===== config.mk =====
export PLATFORM = asap7
export DESIGN_NAME = mux_sequencial_flat
export DESIGN_NICKNAME = d
export VERILOG_FILES = /design/src/rtl/mux_sequencial_if.sv /design/src/rtl/mux_sequencial.sv /design/src/flat_wrapper.sv
export SDC_FILE = /design/constraint.sdc
export NUM_CORES = 1
export LEC_CHECK = 0
export BUFFER_PORTS_ARGS = -buffer_cell BUFx3_ASAP7_75t_R
export CAP_MARGIN = 20
export CORE_ASPECT_RATIO = 1.2
export CORE_MARGIN = 1
export CORE_UTILIZATION = 53
export CORNER = WC
export CTS_BUF_LIST = BUFx4_ASAP7_75t_R BUFx8_ASAP7_75t_R BUFx16f_ASAP7_75t_R
export DETAILED_ROUTE_END_ITERATION = 7
export PLACE_DENSITY = 0.83
export SLEW_MARGIN = 25
export SYNTH_ARGS = -nofsm -noshare
export SYNTH_HDL_FRONTEND = slang
export SYNTH_SLANG_ARGS = --single-unit

===== constraint.sdc =====
# times in ps, capacitances in fF
create_clock -name clk -period 440 [get_ports clk]
set_input_delay 44 -clock clk [delete_from_list [all_inputs] [get_ports clk]]
set_output_delay 44 -clock clk [all_outputs]
set_load 2 [all_outputs]

===== src/rtl/mux_sequencial_if.sv =====
// Output stream of mux_sequencial: valid/ready handshake plus the held word and its tags.
interface mux_sequencial_if #(
  parameter int unsigned LARGURA = 8,
  parameter int unsigned CANAIS  = 8
);
  localparam int unsigned END_W = $clog2(CANAIS);

  logic               pronto_saida;
  logic               valido_saida;
  logic [LARGURA-1:0] dados_selecionados;
  logic [END_W-1:0]   canal_atual;
  logic               erro_endereco;
  logic               varredura_completa;

  modport master (
    input  pronto_saida,
    output valido_saida,
    output dados_selecionados,
    output canal_atual,
    output erro_endereco,
    output varredura_completa
  );

  modport slave (
    output pronto_saida,
    input  valido_saida,
    input  dados_selecionados,
    input  canal_atual,
    input  erro_endereco,
    input  varredura_completa
  );
endinterface


===== src/rtl/mux_sequencial.sv =====
// Registered N-channel multiplexer with manual/scan modes and a valid/ready output stage.
// Optional channel mask for scan mode enabled by defining MUX_MASCARA_EN.
module mux_sequencial #(
  parameter  int unsigned LARGURA = 8,
  parameter  int unsigned CANAIS  = 8,
  localparam int unsigned END_W   = $clog2(CANAIS)
) (
  input  logic                      clk,
  input  logic                      rst,
  input  logic [CANAIS*LARGURA-1:0] entradas,
  input  logic [END_W-1:0]          endereco,
  input  logic                      modo,
`ifdef MUX_MASCARA_EN
  input  logic [CANAIS-1:0]         mascara,
`endif
  mux_sequencial_if.master          saida
);

  typedef enum logic {MANUAL = 1'b0, SCAN = 1'b1} estado_t;

  estado_t            estado_q;
  logic               valido_q;
  logic [LARGURA-1:0] dados_q;
  logic [END_W-1:0]   canal_q;
  logic               erro_q;
  logic               fim_q;
  logic [END_W-1:0]   ptr_q;

  logic [LARGURA-1:0] canal_arr [CANAIS];
  logic [CANAIS-1:0]  hab_c;
  logic               fora_c;
  logic [LARGURA-1:0] dado_man_c;
  logic               carga_c;
  logic [END_W-1:0]   base_c;
  logic [END_W-1:0]   prim_c;
  logic [END_W-1:0]   ult_c;
  logic [END_W-1:0]   sel_c;
  logic [END_W-1:0]   nxt_c;
  logic               tem_c;
  logic               achou_sel_c;
  logic               achou_nxt_c;

  for (genvar k = 0; k < int'(CANAIS); k++) begin : g_canal
    assign canal_arr[k] = entradas[k*LARGURA +: LARGURA];
  end

`ifdef MUX_MASCARA_EN
  assign hab_c = mascara;
`else
  assign hab_c = '1;
`endif

  // Out-of-range addresses only exist when CANAIS is not a power of two.
  if (CANAIS == (32'd1 << END_W)) begin : g_pot
    assign fora_c = 1'b0;
  end else begin : g_npot
    assign fora_c = (32'(endereco) >= CANAIS);
  end

  assign dado_man_c = fora_c ? '0 : canal_arr[endereco];
  assign carga_c    = !valido_q || saida.pronto_saida;

  // Scan selection: first enabled channel at/above the pointer, and the one after it (wrapping).
  always_comb begin
    base_c      = (estado_q == SCAN) ? ptr_q : '0;
    prim_c      = '0;
    ult_c       = '0;
    sel_c       = '0;
    nxt_c       = '0;
    tem_c       = 1'b0;
    achou_sel_c = 1'b0;
    achou_nxt_c = 1'b0;
    for (int unsigned i = 0; i < CANAIS; i++) begin
      if (hab_c[i]) begin
        if (!tem_c) prim_c = END_W'(i);
        tem_c = 1'b1;
        ult_c = END_W'(i);
        if (!achou_sel_c && (i >= 32'(base_c))) begin
          sel_c       = END_W'(i);
          achou_sel_c = 1'b1;
        end
      end
    end
    if (!achou_sel_c) sel_c = prim_c;
    for (int unsigned i = 0; i < CANAIS; i++) begin
      if (hab_c[i] && !achou_nxt_c && (i > 32'(sel_c))) begin
        nxt_c       = END_W'(i);
        achou_nxt_c = 1'b1;
      end
    end
    if (!achou_nxt_c) nxt_c = prim_c;
  end

  // Mode FSM and output register; the pointer always holds the next scan channel to load.
  always_ff @(posedge clk) begin
    if (rst) begin
      estado_q <= MANUAL;
      valido_q <= 1'b0;
      dados_q  <= '0;
      canal_q  <= '0;
      erro_q   <= 1'b0;
      fim_q    <= 1'b0;
      ptr_q    <= '0;
    end else if (carga_c) begin
      if (modo) begin
        estado_q <= SCAN;
        if (tem_c) begin
          valido_q <= 1'b1;
          dados_q  <= canal_arr[sel_c];
          canal_q  <= sel_c;
          erro_q   <= 1'b0;
          fim_q    <= (sel_c == ult_c);
          ptr_q    <= nxt_c;
        end else begin
          valido_q <= 1'b0;
          fim_q    <= 1'b0;
        end
      end else begin
        estado_q <= MANUAL;
        valido_q <= 1'b1;
        dados_q  <= dado_man_c;
        canal_q  <= endereco;
        erro_q   <= fora_c;
        fim_q    <= 1'b0;
      end
    end
  end

  assign saida.valido_saida       = valido_q;
  assign saida.dados_selecionados = dados_q;
  assign saida.canal_atual        = canal_q;
  assign saida.erro_endereco      = erro_q;
  // Must coincide with the transfer cycle itself, so it is qualified by the live ready.
  assign saida.varredura_completa = valido_q && saida.pronto_saida && fim_q && !rst;

endmodule


===== src/flat_wrapper.sv =====
// flat-port wrapper written by rule: the top's interface ports become plain ports
module mux_sequencial_flat 
#(
  parameter  int unsigned LARGURA = 8,
  parameter  int unsigned CANAIS  = 8,
  localparam int unsigned END_W   = $clog2(CANAIS)
)
  (clk, rst, entradas, endereco, modo, saida_pronto_saida, saida_valido_saida, saida_dados_selecionados, saida_canal_atual, saida_erro_endereco, saida_varredura_completa);
  mux_sequencial_if #(.LARGURA(LARGURA), .CANAIS(CANAIS)) saida_i ();
  input  logic clk;
  input  logic rst;
  input  logic [CANAIS*LARGURA-1:0] entradas;
  input  logic [END_W-1:0] endereco;
  input  logic modo;
  input wire logic [$bits(saida_i.pronto_saida)-1:0] saida_pronto_saida;
  output wire logic [$bits(saida_i.valido_saida)-1:0] saida_valido_saida;
  output wire logic [$bits(saida_i.dados_selecionados)-1:0] saida_dados_selecionados;
  output wire logic [$bits(saida_i.canal_atual)-1:0] saida_canal_atual;
  output wire logic [$bits(saida_i.erro_endereco)-1:0] saida_erro_endereco;
  output wire logic [$bits(saida_i.varredura_completa)-1:0] saida_varredura_completa;
  assign saida_i.pronto_saida = saida_pronto_saida;
  assign saida_valido_saida = saida_i.valido_saida;
  assign saida_dados_selecionados = saida_i.dados_selecionados;
  assign saida_canal_atual = saida_i.canal_atual;
  assign saida_erro_endereco = saida_i.erro_endereco;
  assign saida_varredura_completa = saida_i.varredura_completa;
  mux_sequencial #(.LARGURA(LARGURA), .CANAIS(CANAIS)) u_core (.clk(clk), .rst(rst), .entradas(entradas), .endereco(endereco), .modo(modo), .saida(saida_i));
endmodule

===== asap7_excerpts/config.mk =====
# Excerpt of asap7/config.mk
# A value set with ?= is a default, which the design's own settings replace.
export DONT_USE_CELLS          = *x1p*_ASAP7* *xp*_ASAP7*
export DONT_USE_CELLS          += SDF* ICG*
export MIN_ROUTING_LAYER       ?= M2
export MIN_CLK_ROUTING_LAYER   ?= M4
export MAX_ROUTING_LAYER       ?= M7

===== asap7_excerpts/tech.lef =====
# Excerpt of asap7/lef/asap7_tech_1x_201209.lef
LAYER M2
  TYPE ROUTING ;
  DIRECTION HORIZONTAL ;
  WIDTH 0.018 ;
  PITCH 0.045 0.036 ;
END M2
LAYER M3
  TYPE ROUTING ;
  DIRECTION VERTICAL ;
  PITCH 0.036 ;
  WIDTH 0.018 ;
END M3
LAYER M4
  TYPE ROUTING ;
  DIRECTION HORIZONTAL ;
  PITCH 0.048 ;
  WIDTH 0.024 ;
END M4
LAYER M5
  TYPE ROUTING ;
  DIRECTION VERTICAL ;
  PITCH 0.048 ;
  WIDTH 0.024 ;
END M5
LAYER M6
  TYPE ROUTING ;
  DIRECTION HORIZONTAL ;
  PITCH 0.064 ;
  WIDTH 0.032 ;
END M6
LAYER M7
  TYPE ROUTING ;
  DIRECTION VERTICAL ;
  PITCH 0.064 ;
  WIDTH 0.032 ;
  TYPE ROUTING ;
  DIRECTION VERTICAL ;
END M7
# Excerpt of asap7/lef/asap7sc7p5t_28_R_1x_220121a.lef
SITE asap7sc7p5t
  CLASS CORE ;
  SIZE 0.054 BY 0.270 ;
END asap7sc7p5t

===== asap7_excerpts/setRC.tcl =====
# Excerpt of asap7/setRC.tcl
# kohm/um and fF/um, for estimates until the routed wires are extracted.
set_layer_rc -layer M2 -resistance 4.62311E-02 -capacitance 1.84542E-01
set_layer_rc -layer M3 -resistance 3.63251E-02 -capacitance 1.53955E-01
set_layer_rc -layer M4 -resistance 2.03083E-02 -capacitance 1.89434E-01
set_layer_rc -layer M5 -resistance 1.93005E-02 -capacitance 1.71593E-01
set_layer_rc -layer M6 -resistance 1.18619E-02 -capacitance 1.76146E-01
set_layer_rc -layer M7 -resistance 1.25311E-02 -capacitance 1.47030E-01
set_wire_rc -signal -resistance 3.23151E-02 -capacitance 1.73323E-01
set_wire_rc -clock -resistance 5.13971E-02 -capacitance 1.44549E-01

===== asap7_excerpts/cells.lib =====
/* Excerpt of the cell library that the flow read, with its values unchanged. It holds, for a
   selection of cell families, the type with the most total area after synthesis (run 1). It also
   covers part of the worst setup path after layout (run 1). Delay tables are given for some arcs of
   that path, cut to the rows and columns near its slews and loads. Of an arc's conditions, only
   those that set its delay on the path are kept. Further tables are examples, with their first few
   index points only. All files have the units and conditions of the first. Other cells, attributes
   and tables are omitted. */
/* asap7/lib/NLDM/asap7sc7p5t_AO_RVT_SS_nldm_211120.lib.gz */
library (asap7sc7p5t_AO_RVT_SS_nldm_211120) {
  delay_model : table_lookup;
  capacitive_load_unit (1,ff);
  leakage_power_unit : "1pW";
  time_unit : "1ps";
  voltage_unit : "1V";
  input_threshold_pct_fall : 50;
  input_threshold_pct_rise : 50;
  nom_temperature : 100;
  nom_voltage : 0.63;
  output_threshold_pct_fall : 50;
  output_threshold_pct_rise : 50;
  slew_lower_threshold_pct_fall : 10;
  slew_lower_threshold_pct_rise : 10;
  slew_upper_threshold_pct_fall : 90;
  slew_upper_threshold_pct_rise : 90;
  operating_conditions (PVT_0P63V_100C) {
    process : 1;
    temperature : 100;
    voltage : 0.63;
  }
  lu_table_template (delay_template_7x7_x1) {
    variable_1 : input_net_transition;
    variable_2 : total_output_net_capacitance;
  }
  cell (AOI211x1_ASAP7_75t_R) {
    area : 0.17496;
    leakage_power () {
      value : 1473.67;
    }
    pin (Y) {
      direction : output;
      function : "(!A1 * !B * !C) + (!A2 * !B * !C)";
      timing () {
        related_pin : "C";
        timing_sense : negative_unate;
        timing_type : combinational;
        when : "(!A1 * A2 * !B)";
        cell_fall (delay_template_7x7_x1) {
          index_1 ("20, 40, 80");
          index_2 ("0.72, 1.44");
          values ( \
            "15.8841, 19.6042", \
            "21.3132, 26.3925", \
            "28.9606, 36.0387" \
          );
        }
      }
    }
    pin (A1) {
      direction : input;
      capacitance : 0.760731;
    }
    pin (A2) {
      direction : input;
      capacitance : 0.842862;
    }
    pin (B) {
      direction : input;
      capacitance : 0.820116;
    }
    pin (C) {
      direction : input;
      capacitance : 0.904409;
    }
  }
}
/* asap7/lib/NLDM/asap7sc7p5t_INVBUF_RVT_SS_nldm_220122.lib.gz */
library (asap7sc7p5t_INVBUF_RVT_SS_nldm_211120) {
  lu_table_template (delay_template_7x7_x1) {
    variable_1 : input_net_transition;
    variable_2 : total_output_net_capacitance;
  }
  cell (BUFx3_ASAP7_75t_R) {
    area : 0.08748;
    pin (Y) {
      direction : output;
      function : "A";
      timing () {
        related_pin : "A";
        timing_sense : positive_unate;
        timing_type : combinational;
        cell_fall (delay_template_7x7_x1) {
          index_1 ("40, 80, 160");
          index_2 ("11.52, 23.04");
          values ( \
            "56.0753, 74.8951", \
            "67.4644, 86.3942", \
            "82.5057, 101.724" \
          );
        }
      }
    }
    pin (A) {
      direction : input;
      capacitance : 0.587707;
    }
  }
}
/* asap7/lib/NLDM/asap7sc7p5t_OA_RVT_SS_nldm_211120.lib.gz */
library (asap7sc7p5t_OA_RVT_SS_nldm_211120) {
  cell (OA211x2_ASAP7_75t_R) {
    area : 0.11664;
    leakage_power () {
      value : 2244.72;
    }
    pin (Y) {
      direction : output;
      function : "(A1 * B * C) + (A2 * B * C)";
    }
    pin (A1) {
      direction : input;
      capacitance : 0.452518;
    }
    pin (A2) {
      direction : input;
      capacitance : 0.481403;
    }
    pin (B) {
      direction : input;
      capacitance : 0.364942;
    }
    pin (C) {
      direction : input;
      capacitance : 0.375156;
    }
  }
}
/* asap7/lib/NLDM/asap7sc7p5t_SEQ_RVT_SS_nldm_220123.lib */
library (asap7sc7p5t_SEQ_RVT_SS_nldm_220123) {
  lu_table_template (delay_template_7x7) {
    variable_1 : input_net_transition;
    variable_2 : total_output_net_capacitance;
  }
  power_lut_template (passive_power_template_7x1) {
    variable_1 : input_transition_time;
  }
  cell (DFFHQNx1_ASAP7_75t_R) {
    area : 0.2916;
    leakage_power () {
      value : 3148.24;
    }
    pin (QN) {
      direction : output;
      function : "IQN";
      timing () {
        related_pin : "CLK";
        timing_sense : non_unate;
        timing_type : rising_edge;
        cell_rise (delay_template_7x7) {
          index_1 ("20, 40");
          index_2 ("2.88, 5.76, 11.52");
          values ( \
            "94.5251, 115.641, 153.635", \
            "101.323, 122.435, 160.434" \
          );
        }
      }
    }
    pin (CLK) {
      direction : input;
      capacitance : 0.446638;
      internal_power () {
        when : "(!D * !QN)";
        fall_power (passive_power_template_7x1) {
          index_1 ("5, 10");
          values ( \
            "0.451302, 0.449199" \
          );
        }
      }
    }
    pin (D) {
      direction : input;
      capacitance : 0.524726;
    }
    ff (IQN,IQNN) {
      clocked_on : "CLK";
      next_state : "!D";
    }
  }
}
/* asap7/lib/NLDM/asap7sc7p5t_SIMPLE_RVT_SS_nldm_211120.lib.gz */
library (asap7sc7p5t_SIMPLE_RVT_SS_nldm_211120) {
  lu_table_template (delay_template_7x7_x1) {
    variable_1 : input_net_transition;
    variable_2 : total_output_net_capacitance;
  }
  power_lut_template (power_template_7x7_x1) {
    variable_1 : input_transition_time;
    variable_2 : total_output_net_capacitance;
  }
  cell (NAND2x1_ASAP7_75t_R) {
    area : 0.08748;
    leakage_power () {
      value : 1019.9;
    }
    pin (Y) {
      direction : output;
      function : "(!A) + (!B)";
      internal_power () {
        related_pin : "B";
        rise_power (power_template_7x7_x1) {
          index_1 ("5, 10");
          index_2 ("0.72, 1.44, 2.88");
          values ( \
            "0.154834, 0.159677, 0.1632", \
            "0.148475, 0.154539, 0.158739" \
          );
        }
      }
    }
    pin (A) {
      direction : input;
      capacitance : 0.924899;
    }
    pin (B) {
      direction : input;
      capacitance : 0.924444;
    }
  }
  cell (NOR2x1_ASAP7_75t_R) {
    area : 0.08748;
    pin (Y) {
      direction : output;
      function : "(!A * !B)";
      timing () {
        related_pin : "B";
        timing_sense : negative_unate;
        timing_type : combinational;
        cell_rise (delay_template_7x7_x1) {
          index_1 ("40, 80");
          index_2 ("0.72, 1.44, 2.88");
          values ( \
            "20.4932, 26.8619, 36.9603", \
            "25.4163, 33.7926, 47.462" \
          );
        }
      }
    }
    pin (A) {
      direction : input;
      capacitance : 0.940205;
    }
    pin (B) {
      direction : input;
      capacitance : 0.955654;
    }
  }
  cell (NOR2x2_ASAP7_75t_R) {
    area : 0.1458;
    pin (Y) {
      direction : output;
      function : "(!A * !B)";
      timing () {
        related_pin : "A";
        timing_sense : negative_unate;
        timing_type : combinational;
        cell_fall (delay_template_7x7_x1) {
          index_1 ("80, 160, 320");
          index_2 ("5.76, 11.52");
          values ( \
            "49.063, 65.4783", \
            "68.2918, 90.2638", \
            "95.1089, 125.308" \
          );
        }
      }
    }
    pin (A) {
      direction : input;
      capacitance : 1.81013;
    }
    pin (B) {
      direction : input;
      capacitance : 1.92722;
    }
  }
  cell (OR3x1_ASAP7_75t_R) {
    area : 0.08748;
    pin (Y) {
      direction : output;
      function : "(A) + (B) + (C)";
      timing () {
        related_pin : "B";
        timing_sense : positive_unate;
        timing_type : combinational;
        cell_fall (delay_template_7x7_x1) {
          index_1 ("40, 80");
          index_2 ("0.72, 1.44, 2.88");
          values ( \
            "49.9718, 55.5064, 64.4964", \
            "57.4705, 63.2275, 72.5394" \
          );
        }
      }
    }
    pin (A) {
      direction : input;
      capacitance : 0.549179;
    }
    pin (B) {
      direction : input;
      capacitance : 0.510903;
    }
    pin (C) {
      direction : input;
      capacitance : 0.511424;
    }
  }
}

---- Use of the excerpt's cells after synthesis (run 1) ----
cells by type
  library cell      count  total area (um^2)
  DFFHQNx1          17     4.957
  NAND2x1           47     4.112
  OA211x2           34     3.966
  AOI211x1          18     3.149
  OR3x1             31     2.712
  NOR2x1            12     1.050
  NOR2x2            2      0.292
  BUFx3             3      0.262
  other types (19)  158    13.603
  total             322    34.103

---- Worst setup path after layout (run 1), arc by arc ----
Loads are pin plus wire capacitance. Wire resistance can move a delay away from a plain table lookup.
launch
  kind .................................... reg2reg
  clock arrival at the launching flip-flop .. 73.9 ps
arcs
  library cell  pins       edges         input wire delay (ps)  input transition (ps)  fanout  load capacitance (fF)  arc delay (ps)
  DFFHQNx1      CLK to QN  rise to rise  0.0                    33.4                   7       6.63                   125.7
  NOR2x2        A to Y     rise to fall  0.5                    111.9                  9       8.82                   66.3
  BUFx3         A to Y     fall to fall  0.3                    74.3                   17      17.91                  75.0
  NOR2x1        B to Y     fall to rise  3.2                    72.2                   1       1.00                   27.5
  AOI211x1      C to Y     rise to fall  0.1                    35.8                   1       0.68                   19.9
  OR3x1         B to Y     fall to fall  0.1                    47.1                   1       1.00                   53.5
  AOI221x1      B1 to Y    fall to rise  0.1                    23.2                   1       0.71                   23.5
end of the path
  arrival ................................. 469.5 ps
  data required time ...................... 488.9 ps
  slack ................................... 19.4 ps

==> results of run 1 <==
-- worst max-delay path, stage by stage (launching register included) --
cell                  delay [ps]
DFFHQNx1_ASAP7_75t_R         126
NOR2x2_ASAP7_75t_R            66
BUFx3_ASAP7_75t_R             75
NOR2x1_ASAP7_75t_R            28
AOI211x1_ASAP7_75t_R          20
OR3x1_ASAP7_75t_R             53
AOI221x1_ASAP7_75t_R          24
-- cell type report --
class | instances | area [um2] | share of cell area, %
well taps | 64 | 1.866 | 4.421
clock buffers | 3 | 0.3062 | 0.7254
inverters | 57 | 2.493 | 5.907
tie cells | 1 | 0.04374 | 0.1036
repair buffers | 103 | 8.938 | 21.17
flip-flops and latches | 17 | 4.972 | 11.78
clock inverters | 1 | 0.05832 | 0.1382
multi-input cells | 219 | 23.53 | 55.75
-- synthesized netlist by cell type --
cell                  count  area (um2)
AOI221x1_ASAP7_75t_R      8       1.633
AND4x1_ASAP7_75t_R        3      0.3062
AOI211x1_ASAP7_75t_R     18       3.149
OA21x2_ASAP7_75t_R       15       1.531
BUFx2_ASAP7_75t_R        13      0.9477
OR2x2_ASAP7_75t_R         2      0.1750
OR5x1_ASAP7_75t_R         1      0.1166
BUFx4f_ASAP7_75t_R        4      0.4666
INVx1_ASAP7_75t_R        57       2.493
AND2x2_ASAP7_75t_R       12       1.050
AOI21x1_ASAP7_75t_R       2      0.2333
OAI21x1_ASAP7_75t_R       2      0.2333
NAND2x1_ASAP7_75t_R      47       4.112
OA211x2_ASAP7_75t_R      34       3.966
DFFHQNx1_ASAP7_75t_R     17       4.957
BUFx12f_ASAP7_75t_R       2      0.5249
OR3x1_ASAP7_75t_R        31       2.712
BUFx3_ASAP7_75t_R         3      0.2624
AND3x1_ASAP7_75t_R        4      0.3499
OR4x1_ASAP7_75t_R         2      0.2041
TIELOx1_ASAP7_75t_R       1     0.04374
BUFx6f_ASAP7_75t_R        6      0.8748
NOR2x2_ASAP7_75t_R        2      0.2916
AO21x1_ASAP7_75t_R       16       1.400
AOI22x1_ASAP7_75t_R       3      0.4374
NOR2x1_ASAP7_75t_R       12       1.050
AND5x1_ASAP7_75t_R        5      0.5832
-- final timing paths --
kind	end	slack, ps	from	cells past startpoint
worst max-delay path	u_core.saida.dados_selecionados[2]$_SDFFE_PP0P_	19	u_core.estado_q$_SDFFE_PP0P_	6
worst min-delay path	u_core.ptr_q[2]$_SDFFE_PP0P_	10	rst	2
worst max register to register	u_core.saida.dados_selecionados[2]$_SDFFE_PP0P_	19	u_core.estado_q$_SDFFE_PP0P_	6
worst min register to register	u_core.saida.canal_atual[0]$_SDFFE_PP0P_	86	u_core.saida.canal_atual[0]$_SDFFE_PP0P_	1
-- per-layer routing --
| metal | wire length, um | global-route usage, % | share of wire (%) |
|---|---|---|---|
| M2 | 291 | 21.36 | 36 |
| M7 | 0 | 0 | 0 |
| M5 | 46 | 3.638 | 5.7 |
| M6 | 0 | 0 | 0 |
| M3 | 369 | 19.42 | 46 |
| M4 | 97 | 2.714 | 12 |
-- power breakdown --
part | switching (mW) | internal, mW | total (mW)
Sequential | 0.00208 | 0.0388 | 0.0409
Clock | 0.0118 | 0.0101 | 0.0219
Combinational | 0.0270 | 0.0294 | 0.0568
-- metrics by stage --
stage	setup slack, ps	util, %	total power, mW	hold WS, ps
2_1_floorplan	60.85	-	0.08164	76.22
3_5_place_dp	23.12	65.63	0.09863	86.70
3_3_place_gp	30.69	65.63	0.09811	85.37
5_1_grt	2.628	67.01	0.1233	11.01
6_report	19.38	67.01	0.1197	9.630
4_1_cts	16.65	66.20	0.1194	9.187
-- sequential cells by signal (all words and copies together) (netlist names) --
register and count:
u_core.saida.dados_selecionados 8, u_core.fim_q 1, u_core.ptr_q 3, u_core.estado_q 1, u_core.saida.canal_atual 3, u_core.saida.valido_saida 1
-- cells by family after synthesis --
logic type             count (synthesis)
buffers and inverters                 85
AOI/OAI and AO/OA                     98
and+or+nand+nor                      121
DFF                                   17
other                                  1
==> Flow_metrics.wiki, run 1 <==
{| class="wikitable"
! Metric !! Value
|-
| Transition time at the pin with the least slew margin || around 140 ps
|-
| CTS tree || built
|-
| Crit path launch type || flip-flop
|-
| Fraction of the yosys area taken by sequential cells || 14.54%
|-
| Areal power density over the cells || around 2800 nW/um2
|-
| Detailed placer's ending HPWL || 649.7 um
|-
| Maximum level of the CTS H-tree || 1
|-
| Final Hold Fails || 0
|-
| Final period demand of the worst path || between 400 and 500 ps
|-
| Setup Fix Bufs, Post-CTS || 0
|-
| Commonest non-fill, non-tap cell in the layout || BUFx3_ASAP7_75t_R
|-
| XOR/XNOR share of the synthesized area || 0%
|-
| Maximum number of pins on one net before global-route repair || 34
|-
| Setup TNS || 0 ps
|-
| DR pass1 iterations || 4
|-
| Wire length of the first global-routing pass || roughly 1300 um
|-
| Vias/cell || between 6 and 7
|-
| Worst EP required || roughly 490 ps
|-
| Setup Viol. Count Final || 0
|-
| Dominant combinational cell family by area after synthesis || compound AO/OA/AOI/OAI gates
|-
| Worst-path fanout max || 17
|-
| Antenna Nets Post-Route || 0
|-
| Final RePlAce weighted congestion || ~0.57
|-
| GRT Residual Overflow || 0
|-
| Cells resized by post-CTS repair || 0
|-
| Final std cells w/o fill || approximately 470
|-
| Number of remaining DRC errors || 0
|-
| Post-synthesis cell count || between 300 and 400
|-
| Bufs on Longest Clock Path || 2
|-
| Detailed-route wire length || between 800 and 900 um
|-
| Total routing resource utilization after global routing || 9.688%
|-
| Adder-cell area share of the yosys netlist || 0%
|-
| Total nets after synthesis || between 300 and 400
|-
| Netlist Area Pre-Place || roughly 34 um2
|-
| Clock input transition at the sequential cells of the worst setup and hold paths || approximately 33 ps
|-
| Yosys warnings || 1
|-
| Post-layout instance area || 42.21 um2
|-
| Number of hold buffers added after cts || 0
|-
| Max-cap violations || 0
|-
| Placement Rows || 32
|-
| CTS Buf Count || 3
|-
| Insertion delay of the later-clocked pin in the worst-skew pair || 74 ps
|-
| Slew margin rel. || 55.80%
|-
| Clock Sinks || 17
|-
| Initial Utilization || 54.14%
|-
| Final clock skew || approximately 5.3 ps
|-
| Routed length per instance || 1.727 um
|-
| Number of cells after detailed placement || around 450
|-
| Routed vias || around 3100
|-
| Clock Root Buffer || BUFx4_ASAP7_75t_R
|-
| Simple-gate share of the synthesized area || about a third
|-
| Iteration-0 DRC Markers || 29
|-
| Kind of critical path || flip-flop to flip-flop
|-
| # diodes || 0
|-
| Yosys reg bits || 17
|-
| Number of filler cells placed in the layout || 341
|-
| Port buffer count || 83
|-
| I/O pin count || 85
|-
| Layout Nets || between 400 and 500
|-
| Kind of end point of the critical path || flip-flop
|-
| Leakage power figure || ~480 nW
|-
| Layout area overhead || 23.77%
|-
| Commonest cells after routing, fill and taps aside || BUFx3_ASAP7_75t_R, INVx1_ASAP7_75t_R, NAND2x1_ASAP7_75t_R
|-
| Maximum operating frequency || 2377 MHz
|-
| DIE HEIGHT || between 10 and 15 um
|-
| Average instance area after synthesis || between 0.1 and 0.15 um2
|-
| Data arrival time at the worst-slack endpoint || ~470 ps
|-
| Number of unique standard cell types used by synthesis || 27
|-
| Setup repair after global routing missed its margin || false
|-
| Fraction of layout instances using a drive strength above 1 || between 40% and 50%
|-
| Outcome || complete, no violations
|-
| Chip Width || just over 9 um
|-
| Total cell area at the placement stage || 41.33 um2
|-
| Period utilization || a little over nine tenths
|-
| Via count of the first global-routing pass || 2965
|-
| Die area || 100.5 um2
|-
| Path category of the worst min-delay check || primary input to flip-flop
|-
| Share of the synthesized area in compound gates (AO/OA/AOI/OAI) || 36.90%
|-
| Max Transition Viols Final || 0
|-
| Worst supply voltage drop on vdd || 1.110 mV
|-
| Std-Cell Core Area || 62.99 um2
|}
(Power assumes the default switching activity.)
==> run 2, diff against run 1 <==
--- a/config.mk
+++ b/config.mk
@@ -13,6 +13,7 @@
 export CORNER = WC
 export CTS_BUF_LIST = BUFx4_ASAP7_75t_R BUFx8_ASAP7_75t_R BUFx16f_ASAP7_75t_R
 export DETAILED_ROUTE_END_ITERATION = 7
+export GPL_TIMING_DRIVEN = 0
 export PLACE_DENSITY = 0.83
 export SLEW_MARGIN = 25
 export SYNTH_ARGS = -nofsm -noshare
==> run 2 against run 1 <==
Effect of this change: total power grew 5.6%; critical path depth did not move; non-clock buffer count increased by 5; hold slack got worse by 5.5 ps; fmax grew 2.0%; first-iteration DRC count increased by 110%; register-to-register slack gained 8 ps; via count is 2.4% higher; highest routed layer unchanged.
==> Flow_metrics.wiki, run 2 (synthesis gave the netlist of run 1 again) <==
{| class="wikitable"
! Metric !! Value
|-
| Setup repair after global routing missed its margin || false (unchanged)
|-
| Number of filler cells placed in the layout || 366 (was 341)
|-
| GRT Residual Overflow || 0 (unchanged)
|-
| Total routing resource utilization after global routing || 10.74% (was 9.688%)
|-
| Clock input transition at the sequential cells of the worst setup and hold paths || 31 ps (was 33 ps)
|-
| Maximum single-stage delay on the critical path || 127 ps (was 126 ps)
|-
| Antenna Nets Post-Route || 0 (unchanged)
|-
| Outcome || complete, no violations (unchanged)
|-
| Buf+Inv Stages, Crit Path || 1 (unchanged)
|-
| Setup Fix Bufs, Post-CTS || 0 (unchanged)
|-
| Max Transition Viols Final || 0 (unchanged)
|-
| Kind of end point of the critical path || flip-flop (unchanged)
|-
| Vias/cell || 6.817 (was 6.731)
|-
| Final design utilization || 68.87% (was 67.01%)
|-
| Path category of the worst min-delay check || primary input to flip-flop (unchanged)
|-
| Kind of critical path || flip-flop to flip-flop (unchanged)
|-
| Period utilization || 93.70% (was 95.59%)
|-
| Worst hold slack || 4.115 ps (was 9.630 ps)
|-
| Routed vias || 3204 (was 3130)
|-
| Worst r2r dst || u_core.saida.dados_selecionados[0]$_SDFFE_PP0P_ (was u_core.saida.dados_selecionados[2]$_SDFFE_PP0P_)
|-
| Maximum operating frequency || 2425 MHz (was 2377 MHz)
|-
| Fraction of layout instances using a drive strength above 1 || 43.60% (was 43.14%)
|-
| # diodes || 0 (unchanged)
|-
| Hold Path Depth || 2 (unchanged)
|-
| Flip-flop count of the largest register after layout || 8 (unchanged)
|-
| Max-cap violations || 0 (unchanged)
|-
| Layout area overhead || 27.19% (was 23.77%)
|-
| Detailed-route wire length || 879 um (was 803 um)
|-
| Cells resized by post-CTS repair || 0 (unchanged)
|-
| Cell type of the slowest stage on the worst timing path || DFFHQNx1_ASAP7_75t_R (unchanged)
|-
| Areal power density over the cells || 2913 nW/um2 (was 2835 nW/um2)
|-
| Clock Sinks || 17 (unchanged)
|-
| Layout Nets || 478 (was 473)
|-
| Final period demand of the worst path || 412.3 ps (was 420.6 ps)
|-
| Transition time at the pin with the least slew margin || 122.3 ps (was 141.5 ps)
|-
| Crit path launch type || flip-flop (unchanged)
|-
| Placement Rows || 32 (unchanged)
|-
| Startpoint of the most critical hold path || rst (unchanged)
|-
| R2r worst-path depth || 6 (unchanged)
|-
| DIE HEIGHT || 10.79 um (unchanged)
|-
| Data arrival time at the worst-slack endpoint || 464 ps (was 470 ps)
|-
| Worst-path fanout max || 10 (was 17)
|-
| Worst R2R Setup Slack || 28 ps (was 19 ps)
|-
| Leakage power figure || 505.6 nW (was 484.2 nW)
|-
| DR pass1 iterations || 4 (unchanged)
|-
| Setup TNS || 0 ps (unchanged)
|-
| CTS Buf Count || 3 (unchanged)
|-
| Number of hold buffers added after cts || 0 (unchanged)
|-
| Setup Viol. Count Final || 0 (unchanged)
|-
| Cell Chain, Critical Path || NOR2x2, BUFx3, AOI211x1, OR3x1, AND4x1, AOI221x1 (was NOR2x2, BUFx3, NOR2x1, AOI211x1, OR3x1, AOI221x1)
|-
| Worst EP required || 492 ps (was 489 ps)
|-
| Sink of the worst hold path || u_core.saida.dados_selecionados[2]$_SDFFE_PP0P_ (was u_core.ptr_q[2]$_SDFFE_PP0P_)
|-
| Chip Width || 9.322 um (unchanged)
|-
| CTS tree || built (unchanged)
|-
| I/O pin count || 85 (unchanged)
|-
| Routed length per instance || 1.870 um (was 1.727 um)
|-
| Depth of the critical timing path with buffers and inverters included || 6 (unchanged)
|-
| Slew margin rel. || 61.78% (was 55.80%)
|-
| Final Hold Fails || 0 (unchanged)
|-
| Final RePlAce weighted congestion || 0.5478 (was 0.5677)
|-
| Crit path from || u_core.estado_q$_SDFFE_PP0P_ (unchanged)
|-
| Clock Root Buffer || BUFx4_ASAP7_75t_R (unchanged)
|-
| Commonest cells after routing, fill and taps aside || BUFx3_ASAP7_75t_R, INVx1_ASAP7_75t_R, NAND2x1_ASAP7_75t_R (unchanged)
|-
| Bufs on Longest Clock Path || 2 (unchanged)
|-
| Die area || 100.5 um2 (unchanged)
|-
| Maximum number of pins on one net before global-route repair || 11 (was 34)
|-
| CP top delay family || simple AND/OR/NAND/NOR gates (unchanged)
|-
| Maximum level of the CTS H-tree || 1 (unchanged)
|-
| Wire length of the first global-routing pass || 1401 um (was 1283 um)
|-
| Detailed placer's ending HPWL || 721.8 um (was 649.7 um)
|-
| Number of remaining DRC errors || 0 (unchanged)
|-
| Via count of the first global-routing pass || 3053 (was 2965)
|-
| Initial Utilization || 54.14% (unchanged)
|-
| Port buffer count || 80 (was 83)
|-
| Insertion delay of the later-clocked pin in the worst-skew pair || 73 ps (was 74 ps)
|-
| Final clock skew || 3.067 ps (was 5.312 ps)
|-
| Iteration-0 DRC Markers || 62 (was 29)
|-
| Worst supply voltage drop on vdd || 0.7825 mV (was 1.110 mV)
|-
| Critical R2R Launch || u_core.estado_q$_SDFFE_PP0P_ (unchanged)
|-
| Commonest non-fill, non-tap cell in the layout || BUFx3_ASAP7_75t_R (unchanged)
|-
| Std-Cell Core Area || 62.99 um2 (unchanged)
|}
## run 2: worst max-delay path by stage
stage                                                            endpoint  slack, ps
after floorplan           u_core.saida.dados_selecionados[6]$_SDFFE_PP0P_         61
after global placement    u_core.saida.dados_selecionados[6]$_SDFFE_PP0P_         33
after detailed placement  u_core.saida.dados_selecionados[4]$_SDFFE_PP0P_         33
after CTS                 u_core.saida.dados_selecionados[6]$_SDFFE_PP0P_         30
after global routing      u_core.saida.dados_selecionados[6]$_SDFFE_PP0P_         15
final                     u_core.saida.dados_selecionados[0]$_SDFFE_PP0P_         28
## run 2: power by group
part	total [mW]	internal [mW]	switching, mW	leakage [nW]
combinational	0.0610	0.0323	0.0282	451
sequential	0.0409	0.0388	0.00211	47.5
clock	0.0245	0.0128	0.0117	6.60
total	0.126	0.0838	0.0420	506
## run 2: per-stage QoR
step                      setup slack, ps  total power, mW  area [um2]  cells
final                               27.70           0.1264       43.38    470
after global routing                14.99           0.1296       43.38    470
after CTS                           30.39           0.1258       43.38    470
after detailed placement            32.92           0.1028       42.97    466
after global placement              32.81           0.1020       42.97    466
after floorplan                     60.85          0.08164       34.10    322
## run 2: area by class of cell
cell class	instances	area, um2	area share [%]
plain buffers	28	3.076	7.092
flip-flops and latches	17	4.957	11.43
tie cells	1	0.04374	0.1008
multi-input cells	219	23.53	54.25
repair buffers	80	6.998	16.13
inverters	57	2.493	5.748
clock buffers	4	0.4082	0.9412
well taps	64	1.866	4.303
## run 2: worst reg2reg max path, delay by kind of cell, from the launching register on
family	cells	stage delay [ps]
AO/OA/AOI/OAI	2	65
AND/OR/NAND/NOR	3	135
flip-flops	1	127
buffers and inverters	1	65
## run 2: metal layers
| layer | global-route usage (%) | share of wire [%] | vias up | routed length, um |
|---|---|---|---|---|
| M7 | 0 | 0 | - | 0 |
| M3 | 23.04 | 48 | 269 | 419 |
| M6 | 0 | 0 | 0 | 0 |
| M1 | - | - | 1278 | - |
| M2 | 22.75 | 34 | 1606 | 298 |
| M4 | 2.268 | 13 | 51 | 111 |
| M5 | 3.854 | 5.6 | 0 | 49 |
==> run 3, diff against run 2 <==
--- a/config.mk
+++ b/config.mk
@@ -9,12 +9,12 @@
 export CAP_MARGIN = 20
 export CORE_ASPECT_RATIO = 1.2
 export CORE_MARGIN = 1
-export CORE_UTILIZATION = 53
+export CORE_UTILIZATION = 57
 export CORNER = WC
 export CTS_BUF_LIST = BUFx4_ASAP7_75t_R BUFx8_ASAP7_75t_R BUFx16f_ASAP7_75t_R
 export DETAILED_ROUTE_END_ITERATION = 7
 export GPL_TIMING_DRIVEN = 0
-export PLACE_DENSITY = 0.83
+export PLACE_DENSITY = 0.88
 export SLEW_MARGIN = 25
 export SYNTH_ARGS = -nofsm -noshare
 export SYNTH_HDL_FRONTEND = slang
==> constraint.sdc (replaced) <==
# times in ps, capacitances in fF
create_clock -name clk -period 518 [get_ports clk]
set_input_delay 51.8 -clock clk [delete_from_list [all_inputs] [get_ports clk]]
set_output_delay 51.8 -clock clk [all_outputs]
set_load 2 [all_outputs]
==> run 3 against run 2 <==
Effect of this change: sequential power shrank 15%; routed wire length fell by 1.0%; utilization up 4.9 points; hold slack better by 8.3 ps; global-route usage increased by 0.63 points; sequential share of layout area hardly changed; worst setup slack improved by 76 ps; clock-buffer cell count did not move; fmax is 0.49% lower; clock power fell by 16%; total power is 15% lower.
==> Flow_metrics.wiki, run 3 (synthesis gave the netlist of run 1 again) <==
{| class="wikitable"
! Metric !! Value
|-
| Layout Nets || 478 (unchanged)
|-
| Maximum number of pins on one net before global-route repair || 11 (unchanged)
|-
| FF+latch area || 4.957 um2 (unchanged)
|-
| M4 Routed Length || 112 um (was 111 um)
|-
| Sink of the worst hold path || u_core.saida.dados_selecionados[0]$_SDFFE_PP0P_ (was u_core.saida.dados_selecionados[2]$_SDFFE_PP0P_)
|-
| Setup TNS || 0 ps (unchanged)
|-
| Post-layout instance area || 43.32 um2 (was 43.38 um2)
|-
| Final RePlAce weighted congestion || 0.5433 (was 0.5478)
|-
| R2r worst-path depth || 6 (unchanged)
|-
| Crit path launch type || flip-flop (unchanged)
|-
| Startpoint of the most critical hold path || rst (unchanged)
|-
| DR pass1 iterations || 4 (unchanged)
|-
| Slew margin rel. || 61.97% (was 61.78%)
|-
| Path category of the worst min-delay check || primary input to flip-flop (unchanged)
|-
| Number of remaining DRC errors || 0 (unchanged)
|-
| Detailed placer's ending HPWL || 715.6 um (was 721.8 um)
|-
| Commonest cells after routing, fill and taps aside || BUFx3_ASAP7_75t_R, INVx1_ASAP7_75t_R, NAND2x1_ASAP7_75t_R (unchanged)
|-
| Bufs on Longest Clock Path || 2 (unchanged)
|-
| Placement Rows || 31 (was 32)
|-
| Max-cap violations || 0 (unchanged)
|-
| Worst R2R Setup Slack || 104 ps (was 28 ps)
|-
| Maximum operating frequency || 2413 MHz (was 2425 MHz)
|-
| Port buffer count || 80 (unchanged)
|-
| Data arrival time at the worst-slack endpoint || 466 ps (was 464 ps)
|-
| CTS Buf Count || 3 (unchanged)
|-
| Final period demand of the worst path || 414.3 ps (was 412.3 ps)
|-
| Clock Sinks || 17 (unchanged)
|-
| Die area || 94.88 um2 (was 100.5 um2)
|-
| Crit path from || u_core.estado_q$_SDFFE_PP0P_ (unchanged)
|-
| Maximum level of the CTS H-tree || 1 (unchanged)
|-
| Maximum single-stage delay on the critical path || 127 ps (about the same)
|-
| Kind of critical path || flip-flop to flip-flop (unchanged)
|-
| # diodes || 0 (unchanged)
|-
| Worst r2r dst || u_core.saida.dados_selecionados[0]$_SDFFE_PP0P_ (unchanged)
|-
| Detailed-route wire length || 870 um (was 879 um)
|-
| Leakage power figure || 505.6 nW (unchanged)
|-
| Clock input transition at the sequential cells of the worst setup and hold paths || 32 ps (was 31 ps)
|-
| Setup Fix Bufs, Post-CTS || 0 (unchanged)
|-
| Fraction of layout instances using a drive strength above 1 || 43.60% (unchanged)
|-
| Commonest non-fill, non-tap cell in the layout || BUFx3_ASAP7_75t_R (unchanged)
|-
| Worst-path fanout max || 10 (unchanged)
|-
| Setup slack after placement || 109.3 ps (was 32.92 ps)
|-
| Wire length of the first global-routing pass || 1395 um (was 1401 um)
|-
| Max Transition Viols Final || 0 (unchanged)
|-
| Final clock skew || 3.504 ps (was 3.067 ps)
|-
| GRT Residual Overflow || 0 (unchanged)
|-
| Cells resized by post-CTS repair || 0 (unchanged)
|-
| Total routing resource utilization after global routing || 11.37% (was 10.74%)
|-
| Smallest setup slack after layout || 103.7 ps (was 27.70 ps)
|-
| Multi-input gate area in the final layout || 23.53 um2 (unchanged)
|-
| Number of filler cells placed in the layout || 337 (was 366)
|-
| Cell Chain, Critical Path || NOR2x2, BUFx3, AOI211x1, OR3x1, AND4x1, AOI221x1 (unchanged)
|-
| Flip-flop count of the largest register after layout || 8 (unchanged)
|-
| Routed length per instance || 1.859 um (was 1.870 um)
|-
| Transition time at the pin with the least slew margin || 121.7 ps (was 122.3 ps)
|-
| Antenna Nets Post-Route || 0 (unchanged)
|-
| Std-Cell Core Area || 58.76 um2 (was 62.99 um2)
|-
| Initial Utilization || 58.04% (was 54.14%)
|-
| Worst supply voltage drop on vdd || 0.8655 mV (was 0.7825 mV)
|-
| Layout area overhead || 27.02% (was 27.19%)
|-
| Setup repair after global routing missed its margin || false (unchanged)
|-
| Critical R2R Launch || u_core.estado_q$_SDFFE_PP0P_ (unchanged)
|-
| Insertion delay of the later-clocked pin in the worst-skew pair || 73 ps (about the same)
|-
| Kind of end point of the critical path || flip-flop (unchanged)
|-
| Outcome || complete, no violations (unchanged)
|-
| Worst hold slack || 12.40 ps (was 4.115 ps)
|-
| M2 Routed Length || 284 um (was 298 um)
|-
| DIE HEIGHT || 10.47 um (was 10.79 um)
|-
| Via count of the first global-routing pass || 3086 (was 3053)
|-
| Areal power density over the cells || 2478 nW/um2 (was 2913 nW/um2)
|-
| Routed vias || 3222 (was 3204)
|-
| Final Hold Fails || 0 (unchanged)
|-
| Setup Viol. Count Final || 0 (unchanged)
|-
| Worst EP required || 570 ps (was 492 ps)
|-
| CTS tree || built (unchanged)
|-
| Number of hold buffers added after cts || 0 (unchanged)
|-
| Cell type of the slowest stage on the worst timing path || DFFHQNx1_ASAP7_75t_R (unchanged)
|-
| Clock Root Buffer || BUFx4_ASAP7_75t_R (unchanged)
|-
| Hold Path Depth || 2 (unchanged)
|-
| I/O pin count || 85 (unchanged)
|-
| Vias/cell || 6.885 (was 6.817)
|-
| Total cell area at the placement stage || 42.91 um2 (was 42.97 um2)
|-
| Iteration-0 DRC Markers || 92 (was 62)
|-
| Period utilization || 79.99% (was 93.70%)
|-
| Chip Width || 9.060 um (was 9.322 um)
|-
| Amount of wire on M3 after detailed routing || 429 um (was 419 um)
|}
## run 3: stage by stage
step	utilization [%]	std cells	total power, mW
2_1_floorplan	-	322	0.06940
3_3_place_gp	73.03	464	0.08671
3_5_place_dp	73.03	464	0.08735
4_1_cts	73.72	468	0.1070
5_1_grt	73.72	468	0.1104
6_report	73.72	468	0.1073
## run 3: cell type report
type | count | share of cell area (%)
tie cells | 1 | 0.1010
well taps | 62 | 4.174
flip-flops and latches | 17 | 11.44
repair buffers | 80 | 16.16
plain buffers | 28 | 7.102
clock buffers | 4 | 0.9424
inverters | 57 | 5.756
multi-input cells | 219 | 54.33
## run 3: worst max path at each step
stage                                                 endpoint  cells past startpoint
2_1_floorplan  u_core.saida.dados_selecionados[6]$_SDFFE_PP0P_                      6
3_3_place_gp   u_core.saida.dados_selecionados[6]$_SDFFE_PP0P_                      6
3_5_place_dp   u_core.saida.dados_selecionados[6]$_SDFFE_PP0P_                      6
4_1_cts        u_core.saida.dados_selecionados[6]$_SDFFE_PP0P_                      6
5_1_grt        u_core.saida.dados_selecionados[1]$_SDFFE_PP0P_                      6
6_report       u_core.saida.dados_selecionados[0]$_SDFFE_PP0P_                      6
## run 3: report_power, final
| part | total [mW] | internal, mW | leakage, nW | switching (mW) |
|---|---|---|---|---|
| clock | 0.0207 | 0.0108 | 6.60 | 0.00984 |
| combinational | 0.0518 | 0.0274 | 451 | 0.0240 |
| sequential | 0.0348 | 0.0329 | 47.5 | 0.00183 |
| total | 0.107 | 0.0712 | 506 | 0.0356 |
## run 3: routing by layer
metal / GRT usage (%) / part of all wire [%] / up-vias
M6: 0 / 0 / 0
M5: 3.659 / 4.8 / 0
M7: 0 / 0 / -
M4: 2.642 / 13 / 53
M2: 24.39 / 33 / 1636
M1: - / - / 1278
M3: 24.14 / 49 / 255
## run 3: worst max-delay path, delay by kind of cell, from the launching register on
kind,cells,cell delay (ps)
AO/OA/AOI/OAI,2,63
buffers and inverters,1,65
flip-flops,1,127
AND/OR/NAND/NOR,3,135
